==> src/rtl/fir_coef_loader_pkg.sv <==
// fir_coef_loader_pkg: shared FSM state encoding and default parameter values
package fir_coef_loader_pkg;
  typedef enum logic [2:0] {IDLE, FETCH, WRITE, READ, DONE} state_t;
  localparam int ADDR_W_DEF = 8;
  localparam int DATA_W_DEF = 16;
  localparam int TIMEOUT_DEF = 15;
  localparam bit WR_ACK_REQ_DEF = 1'b0;
endpackage

==> src/rtl/fir_coef_loader_wb_tmo_cnt.sv <==
// wb_tmo_cnt: counts strobe-high cycles and flags the last allowed cycle
module wb_tmo_cnt #(
  parameter int TIMEOUT = 15
) (
  input  logic clk,
  input  logic rst_n,
  input  logic stb,
  output logic tmo
);
  localparam int W = $clog2(TIMEOUT + 1);
  logic [W-1:0] cnt;
  always_ff @(posedge clk or negedge rst_n)
    if (!rst_n) cnt <= '0;
    else cnt <= stb ? cnt + 1'b1 : '0;
  assign tmo = stb && cnt == W'(TIMEOUT - 1);
endmodule

==> src/rtl/fir_coef_loader.sv <==
// fir_coef_loader: streams coefficient words into Wishbone registers with optional read-back verify
module fir_coef_loader
  import fir_coef_loader_pkg::*;
#(
  parameter int ADDR_W = ADDR_W_DEF,
  parameter int DATA_W = DATA_W_DEF,
  parameter int TIMEOUT = TIMEOUT_DEF,
  parameter bit WR_ACK_REQ = WR_ACK_REQ_DEF
) (
  input  logic              clk,
  input  logic              rst_n,
  input  logic              cmd_valid,
  output logic              cmd_ready,
  input  logic [ADDR_W-1:0] cmd_base,
  input  logic [6:0]        cmd_count,
  input  logic              cmd_verify,
  input  logic              s_valid,
  output logic              s_ready,
  input  logic [DATA_W-1:0] s_data,
  output logic [ADDR_W-1:0] wb_adr,
  output logic [DATA_W-1:0] wb_wr_dat,
  input  logic [DATA_W-1:0] wb_rd_dat,
  output logic              wb_we,
  output logic [DATA_W/8-1:0] wb_sel,
  output logic              wb_stb,
  output logic              wb_cyc,
  input  logic              wb_ack,
  input  logic              wb_err,
  output logic              busy,
  output logic              done,
  output logic              st_err,
  output logic              st_tmo,
  output logic [7:0]        mis_cnt
);
  state_t state, state_n;
  logic [ADDR_W-1:0] base;
  logic [6:0] count, idx, idx_n;
  logic verify, stb_n, we_n, set_err, set_tmo, mis_inc, last, tmo, cmd_go, s_go;
  assign cmd_go = cmd_valid && cmd_ready;
  assign s_go = s_valid && s_ready;
  assign last = idx + 7'd1 == count;
  assign wb_cyc = wb_stb;
  assign wb_sel = {(DATA_W/8){wb_stb}};
  wb_tmo_cnt #(.TIMEOUT(TIMEOUT)) u_tmo (.clk(clk), .rst_n(rst_n), .stb(wb_stb), .tmo(tmo));
  always_comb begin
    state_n = state;
    stb_n = 1'b0;
    we_n = wb_we;
    idx_n = idx;
    set_err = 1'b0;
    set_tmo = 1'b0;
    mis_inc = 1'b0;
    case (state)
      IDLE: if (cmd_go) begin
        state_n = cmd_count == 7'd0 ? DONE : FETCH;
        idx_n = '0;
      end
      FETCH: if (s_go) begin
        state_n = WRITE;
        stb_n = 1'b1;
        we_n = 1'b1;
      end
      WRITE: if (wb_err) begin
        set_err = 1'b1;
        state_n = DONE;
      end else if (wb_ack || !WR_ACK_REQ) begin
        state_n = verify ? READ : last ? DONE : FETCH;
        we_n = 1'b0;
        idx_n = verify ? idx : idx + 7'd1;
      end else if (tmo) begin
        set_tmo = 1'b1;
        state_n = DONE;
      end else stb_n = 1'b1;
      READ: if (!wb_stb) stb_n = 1'b1;
      else if (wb_err) begin
        set_err = 1'b1;
        state_n = DONE;
      end else if (wb_ack) begin
        mis_inc = wb_rd_dat != wb_wr_dat;
        idx_n = idx + 7'd1;
        state_n = last ? DONE : FETCH;
      end else if (tmo) begin
        set_tmo = 1'b1;
        state_n = DONE;
      end else stb_n = 1'b1;
      DONE: state_n = IDLE;
      default: state_n = IDLE;
    endcase
  end
  always_ff @(posedge clk or negedge rst_n)
    if (!rst_n) begin
      state <= IDLE;
      base <= '0;
      count <= '0;
      idx <= '0;
      verify <= 1'b0;
      cmd_ready <= 1'b0;
      s_ready <= 1'b0;
      wb_adr <= '0;
      wb_wr_dat <= '0;
      wb_we <= 1'b0;
      wb_stb <= 1'b0;
      busy <= 1'b0;
      done <= 1'b0;
      st_err <= 1'b0;
      st_tmo <= 1'b0;
      mis_cnt <= '0;
    end else begin
      state <= state_n;
      idx <= idx_n;
      wb_stb <= stb_n;
      wb_we <= we_n;
      cmd_ready <= state_n == IDLE;
      s_ready <= state_n == FETCH;
      busy <= state_n != IDLE;
      done <= state_n == DONE;
      if (cmd_go) begin
        base <= cmd_base;
        count <= cmd_count;
        verify <= cmd_verify;
      end
      if (s_go) begin
        wb_wr_dat <= s_data;
        wb_adr <= base + ADDR_W'(idx);
      end
      st_err <= !cmd_go && (st_err || set_err);
      st_tmo <= !cmd_go && (st_tmo || set_tmo);
      if (cmd_go) mis_cnt <= '0;
      else if (mis_inc && mis_cnt != 8'hFF) mis_cnt <= mis_cnt + 8'd1;
    end
endmodule
==> config.mk <==
export PLATFORM = asap7
export DESIGN_NAME = fir_coef_loader
export DESIGN_NICKNAME = d
export VERILOG_FILES = /design/src/rtl/fir_coef_loader_pkg.sv /design/src/rtl/fir_coef_loader_wb_tmo_cnt.sv /design/src/rtl/fir_coef_loader.sv
export SDC_FILE = /design/constraint.sdc
export NUM_CORES = 1
export LEC_CHECK = 0
export ABC_AREA = 1
export BUFFER_PORTS_ARGS = -buffer_cell BUFx4_ASAP7_75t_R
export CAP_MARGIN = 20
export CORE_MARGIN = 1
export CORE_UTILIZATION = 51
export CORNER = BC
export CTS_CLUSTER_SIZE = 40
export DETAILED_ROUTE_END_ITERATION = 16
export MAX_ROUTING_LAYER = M5
export PLACE_DENSITY = 0.91
export SLEW_MARGIN = 20
export SYNTH_ARGS = -nofsm -noshare
export SYNTH_HDL_FRONTEND = slang
export SYNTH_HIERARCHICAL = 1
export SYNTH_MINIMUM_KEEP_SIZE = 0
export SYNTH_SLANG_ARGS = --single-unit
==> constraint.sdc <==
# times in ps, capacitances in fF
create_clock -name clk -period 240 [get_ports clk]
set_input_delay 36 -clock clk [delete_from_list [all_inputs] [get_ports clk]]
set_output_delay 36 -clock clk [all_outputs]
set_load 1 [all_outputs]
==> flow_summary.toml, run 1 <==
[status]
status = "finished with violations"
violations = "negative setup slack"

[clock_tree]
htree_levels = 3
root_buffer = "BUFx4"
clockBufferDepth = 2
clkTransAtPathRegs_ps = 17
cts_tree = "built"
hold_buffers = 0
cts_buffers = 9
clock_sinks = 69
clock_latency_ps = 47

[timing]
grt_setup_unrepaired = "yes"
finalMaxSlewViolations = 0
worstMarginPinSlew_ps = 161
setup_tns_ps = -12.7
finalHoldViolCount = 0
fin_ws_ps = -10.8
setup_viol = 2
relSlewSlack_pct = 49.5
max_freq_ghz = 3.99
fin_crit_sh_pct = 104
fin_crit_ps = 251
hold_slack_ps = 0.984
finClkSkew_ps = 3.30

[final_layout]
areaGrowthSynthToFinish_pct = 29.8
drive_gt1_share_pct = 35.0
fin_nets = 703
nFillCells = 585
antenna_cells = 0

[place]
place.gp.congestion = 0.603
numPortBuffers = 96
dp_slack_ps = -8.76
dp_hpwl_um = 969

[global_route]
grt_pass1_wl_um = 2050
overflow = 0
grt_max_degree = 70
grt_pass1_vias = 4343
grt.total_usage_pct = 12.3

[setup_path]
path_delay_family = "buffers and inverters"
crit_fanout = 2
worstPathArrival_ps = 284
slowest_stage = "DFFASRHQNx1"
crit_path_cell_trace = "BUFx3 -> NOR2x2 -> FAx1 -> INVx1 -> FAx1 -> INVx1 -> NAND3x1 -> AO22x2 -> NOR2x1 -> OAI22x1 -> XOR2x2 -> AO21x1"
path_buf_inv = 3
startpoint_type = "flop"
max_stage_delay_ps = 45
endpoint_kind = "flop"
path_class = "reg2reg"
cp.required_ps = 273

[routing]
post_drt_wl_per_cell_um = 1.72
first_pass_iters = 3
wirelength_um = 1260
first_iter_violations = 116
vias_per_cell = 6.08
via_count = 4447
ant_nets = 0
drc = 0

[pwr]
p_sw_share_pct = 37.4
power.density_nw_per_um2 = 27900
finalPower_uw = 2260
p_switching_uw = 845
p_int_uw = 1410
leakage_uw = 0.0451
p_comb_share_pct = 52.8
seqPwrFrac_pct = 32.2
ir_drop_mv = 13.4
clkPwrFrac_pct = 15.0

[floorplanning]
die_y_um = 13.1
num_rows = 40
core_um2 = 119
dieArea_um2 = 170
start_util_pct = 52.4
pin_count = 97
die_w_um = 13.1

[synth]
synth_flop_cell = "DFFASRHQNx1"
ys_types = 37
yosysSeqAreaShare_pct = 42.0
synthArstFlopShare_pct = 100
yosysWarnings = 33
syn_inst = 455
synth_top_area_share_pct = 42.0
yosysTopAreaCell = "DFFASRHQNx1"
synthesis.area_um2 = 62.3
synth_area_per_cell_um2 = 0.137
yosys-top-cells-area = "DFFASRHQNx1 (42%), NOR2x1 (7.4%), AO21x1 (7.2%), INVx1 (5.7%), XOR2x2 (5.4%)"
synth-seq-cells = 69

[worst_hold_path]
hp-class = "in2async"

[flow_run]
drv_cap = 0
## cells by family (layout without fill, tap and decap cells)
logic type | after synthesis | in the layout | share of synthesized area [%]
AND/OR/NAND/NOR | 145 | 145 | 23.7
AO/OA/AOI/OAI | 104 | 104 | 16.9
buffers and inverters | 104 | 234 | 9.06
flip-flops | 69 | 69 | 42.0
XOR/XNOR | 29 | 29 | 7.51
adder cells (fa/ha/maj) | 2 | 2 | 0.655
other | 2 | 69 | 0.140
## area by class of cell
class                           count  area [um2]  share of cell area, %
Tie cell                           69        3.02                   3.73
Sequential cell                    69        26.2                   32.3
Inverter                           87        3.97                   4.90
Timing Repair Buffer              131        13.0                   16.1
Multi-Input combinational cell    280        30.5                   37.7
Clock buffer                       12        1.56                   1.93
Tap cell                           80        2.33                   2.88
Clock inverter                      4       0.335                  0.415
## cell usage after synthesis, types with 3 or more instances
library cell / instances
NAND3x1: 7
AO22x1: 4
NOR2x1: 53
INVx1: 81
NOR3x1: 4
NAND2x1: 23
INVx2: 3
AOI21x1: 14
AO32x1: 3
AO21x1: 51
NOR2x2: 9
DFFASRHQNx1: 69
XOR2x2: 21
NAND2x2: 6
OAI21x1: 17
AND2x2: 12
XNOR2x2: 6
AND4x1: 3
AND3x1: 15
BUFx2: 13
OR4x1: 5
OA21x2: 12
## final timing paths
kind	from	to	slack, ps	cells past startpoint
min	rst_n	count[5]	1	1
max	idx[0]	wb_adr[7]	-11	12
max reg2reg	idx[0]	wb_adr[7]	-11	12
max in group asynchronous	rst_n	wb_wr_dat[4]	190	1
min reg2reg	u_tmo/cnt[0]	u_tmo/cnt[0]	48	1
min in group clk	s_data[12]	wb_wr_dat[12]	6	2
## timing repair
item	in CTS	in global routing
pin swaps	10	12
setup buffers	6	7
gates resized for setup	2	0
setup endpoints to repair	4	6
## power by group through the flow
stage / Sequential (uW) / Combinational [uW] / Clock [uW]
6_report: 727 / 1190 / 339
5_1_grt: 737 / 1240 / 355
4_1_cts: 727 / 1190 / 341
3_5_place_dp: 738 / 1170 / 0
3_3_place_gp: 734 / 1150 / 0
2_1_floorplan: 732 / 849 / 0
## flip-flops by register name (all words and copies together) (netlist names)
| register | count |
|---|---|
| base | 8 |
| busy | 1 |
| st_tmo | 1 |
| done | 1 |
| st_err | 1 |
| wb_we | 1 |
| verify | 1 |
| idx | 7 |
| wb_wr_dat | 16 |
| wb_adr | 8 |
| state | 2 |
| mis_cnt | 8 |
| count | 7 |
| s_ready | 1 |
| cmd_ready | 1 |
| u_tmo/cnt | 4 |
| wb_cyc | 1 |
## layout by cell type, fill, tap and decap left out, drive strengths merged, types with 3 or more instances in the layout
cell type    n
NOR3         4
TIEHI       69
NAND2       29
AND2        14
AND3        16
AOI21       14
OAI21       17
INV         91
XOR2        23
AO32         3
OR4          5
BUF        143
AND4         3
AO21        51
XNOR2        6
AO22         4
NAND3        7
OA21        12
NOR2        62
DFFASRHQN   69
## stage by stage
stage	instances	utilization (%)	instance area, um2
after CTS	727	67.6	80.4
after global routing	732	68.0	80.9
after global placement	705	65.5	77.9
final	732	68.0	80.9
after floorplan	522	-	65.3
after detailed placement	705	65.5	77.9
## per-layer routing
metal	part of all wire, %	vias up	wire [um]	global-route usage [%]
M1	-	1736	-	-
M4	12	33	155	2.40
M5	2.8	0	35	2.80
M3	49	268	624	19.2
M6	0	0	0	-
M7	0	-	0	-
M2	35	2410	447	21.7
(Power assumes the default switching activity.)
==> run 2, diff against run 1 <==
CORE_UTILIZATION = 55   (was 51)
PLACE_DENSITY = 0.93   (was 0.91)
clock period = 250 ps   (was 240 ps; I/O delays follow)
==> run 2 against run 1 <==
Against the previous run:
- the flow still finishes with violations (negative setup slack)
- worst setup slack better by 7.4 ps
- final area is 2.3% lower
- clock-buffer cell count is 1 higher
- global-route usage is 0.30 points higher
- non-clock buffer count is 14 lower
- register-to-register slack better by 7 ps
- cell count is 2.2% lower
- hold slack better by 1.9 ps
- core utilization is 2.9 points higher
- critical endpoint unchanged
- largest power group unchanged
==> flow_summary.toml, run 2 (synthesis results as in run 1) <==
[status]
status = "finished with violations"
violations = "negative setup slack"

[global_route]
grt_max_degree = 70
grt_pass1_vias = 4289
overflow = 0
grt.total_usage_pct = 12.6
grt_pass1_wl_um = 2020

[pwr]
power.density_nw_per_um2 = 26200
leakage_uw = 0.0425
p_sw_share_pct = 38.4
finalPower_uw = 2070
seqPwrFrac_pct = 34.0
p_switching_uw = 794
p_int_uw = 1280
p_comb_share_pct = 53.6
clkPwrFrac_pct = 12.4
ir_drop_mv = 11.6

[final_layout]
drive_gt1_share_pct = 33.5
final_cells = 716
antenna_cells = 0
largest_reg_flops = 16
areaGrowthSynthToFinish_pct = 26.8
fin_area_um2 = 79.0
fin_nets = 689
layout_common_cells = "BUFx4 (96), INVx1 (81), DFFASRHQNx1 (69), TIEHIx1 (69), NOR2x1 (52)"
mostFrequentLayoutCell = "BUFx4"
largest_register = "wb_wr_dat"

[routing]
ant_nets = 0
wirelength_um = 1210
first_iter_violations = 104
m3_length_um = 600
first_pass_iters = 3
drc = 0
wl_m4_um = 121
vias_per_cell = 6.24
wl_m2_um = 453
via_count = 4469
post_drt_wl_per_cell_um = 1.70

[clock_tree]
clockBufferDepth = 2
clkTransAtPathRegs_ps = 26
clock_latency_ps = 47
htree_levels = 3
hold_buffers = 0
cts_tree = "built"
root_buffer = "BUFx2"
cts_buffers = 9
clock_sinks = 69

[floorplanning]
pin_count = 97
num_rows = 39
core_um2 = 111
die_w_um = 12.6
dieArea_um2 = 160
start_util_pct = 55.9
die_y_um = 12.6

[place]
dpl_cell_area_um2 = 77.2
dp_hpwl_um = 961
place.gp.congestion = 0.592
dp_slack_ps = -2.46
dpl.cell_count = 696
numPortBuffers = 96

[setup_path]
max_stage_delay_ps = 56
endpoint_kind = "flop"
crit_path_cell_trace = "NOR2x2 -> FAx1 -> INVx1 -> FAx1 -> INVx1 -> NAND3x1 -> AO22x2 -> NOR2x1 -> OAI22x1 -> XOR2x2 -> AO21x1"
path_buf_inv = 2
cp.required_ps = 283
startpoint_type = "flop"
slowest_stage = "DFFASRHQNx1"
crit_fanout = 4
worstPathArrival_ps = 287
path_class = "reg2reg"
path_delay_family = "flip-flops"

[timing]
finClkSkew_ps = 4.25
fin_ws_ps = -3.41
finalHoldViolCount = 0
fin_crit_ps = 253
max_freq_ghz = 3.95
setup_tns_ps = -3.41
fin_crit_sh_pct = 101
worstMarginPinSlew_ps = 154
setup_viol = 1
relSlewSlack_pct = 52.0
grt_setup_unrepaired = "yes"
finalMaxSlewViolations = 0

[worst_hold_path]
hp-class = "in2async"

[flow_run]
drv_cap = 0
-- run 2: cell types whose count changed in the layout (fill, tap and decap cells not counted), sizes merged --
cell / before / now
BUF: 143 / 130
INV: 91 / 90
-- run 2: power by group through the flow --
stage	Sequential [uW]	Combinational [uW]	Clock [uW]
floorplan	702	815	0
global placement	712	1080	0
detailed placement	716	1100	0
CTS	704	1110	260
global route	713	1160	273
finish	704	1110	256
-- run 2: area by class of cell --
| type | count | area, um2 |
|---|---|---|
| repair buffers | 117 | 11.7 |
| fillers | 537 | 32.4 |
| inverters | 87 | 3.97 |
| well taps | 78 | 2.27 |
| flip-flops and latches | 69 | 26.2 |
| tie cells | 69 | 3.02 |
| multi-input cells | 280 | 30.5 |
| clock inverters | 3 | 0.219 |
| clock buffers | 13 | 1.21 |
-- run 2: per-stage QoR --
step,hold slack [ps],utilization [%]
floorplan,20.6,-
global placement,46.1,69.3
detailed placement,47.7,69.3
CTS,4.19,70.7
global route,1.32,70.9
finish,2.93,70.9
-- run 2: metal layers --
metal	up-vias	share of wire, %	GRT usage (%)
M7	-	0	-
M6	0	0	-
M5	0	3.1	3.36
M4	41	10	2.37
M3	327	49	18.8
M2	2393	37	22.9
M1	1708	-	-
-- run 2: final timing paths --
| kind | start | end | slack, ps | cells after the start |
|---|---|---|---|---|
| setup reg to reg | idx[0] | wb_adr[7] | -3 | 11 |
| max in group asynchronous | rst_n | idx[5] | 201 | 1 |
| hold reg to reg | u_tmo/cnt[0] | u_tmo/cnt[0] | 50 | 1 |
| setup / recovery | idx[0] | wb_adr[7] | -3 | 11 |
| hold / removal | rst_n | count[5] | 3 | 1 |
| min in group clk | cmd_count[0] | count[0] | 6 | 2 |
-- run 2: what timing repair did --
action                                  4_1_cts  5_1_grt
resized for setup                             1        1
hold endpoints to repair                      0        0
setup buffers                                 2        2
pin swaps                                     3        6
gates cloned                                  0        0
endpoints found under the setup margin        2        5
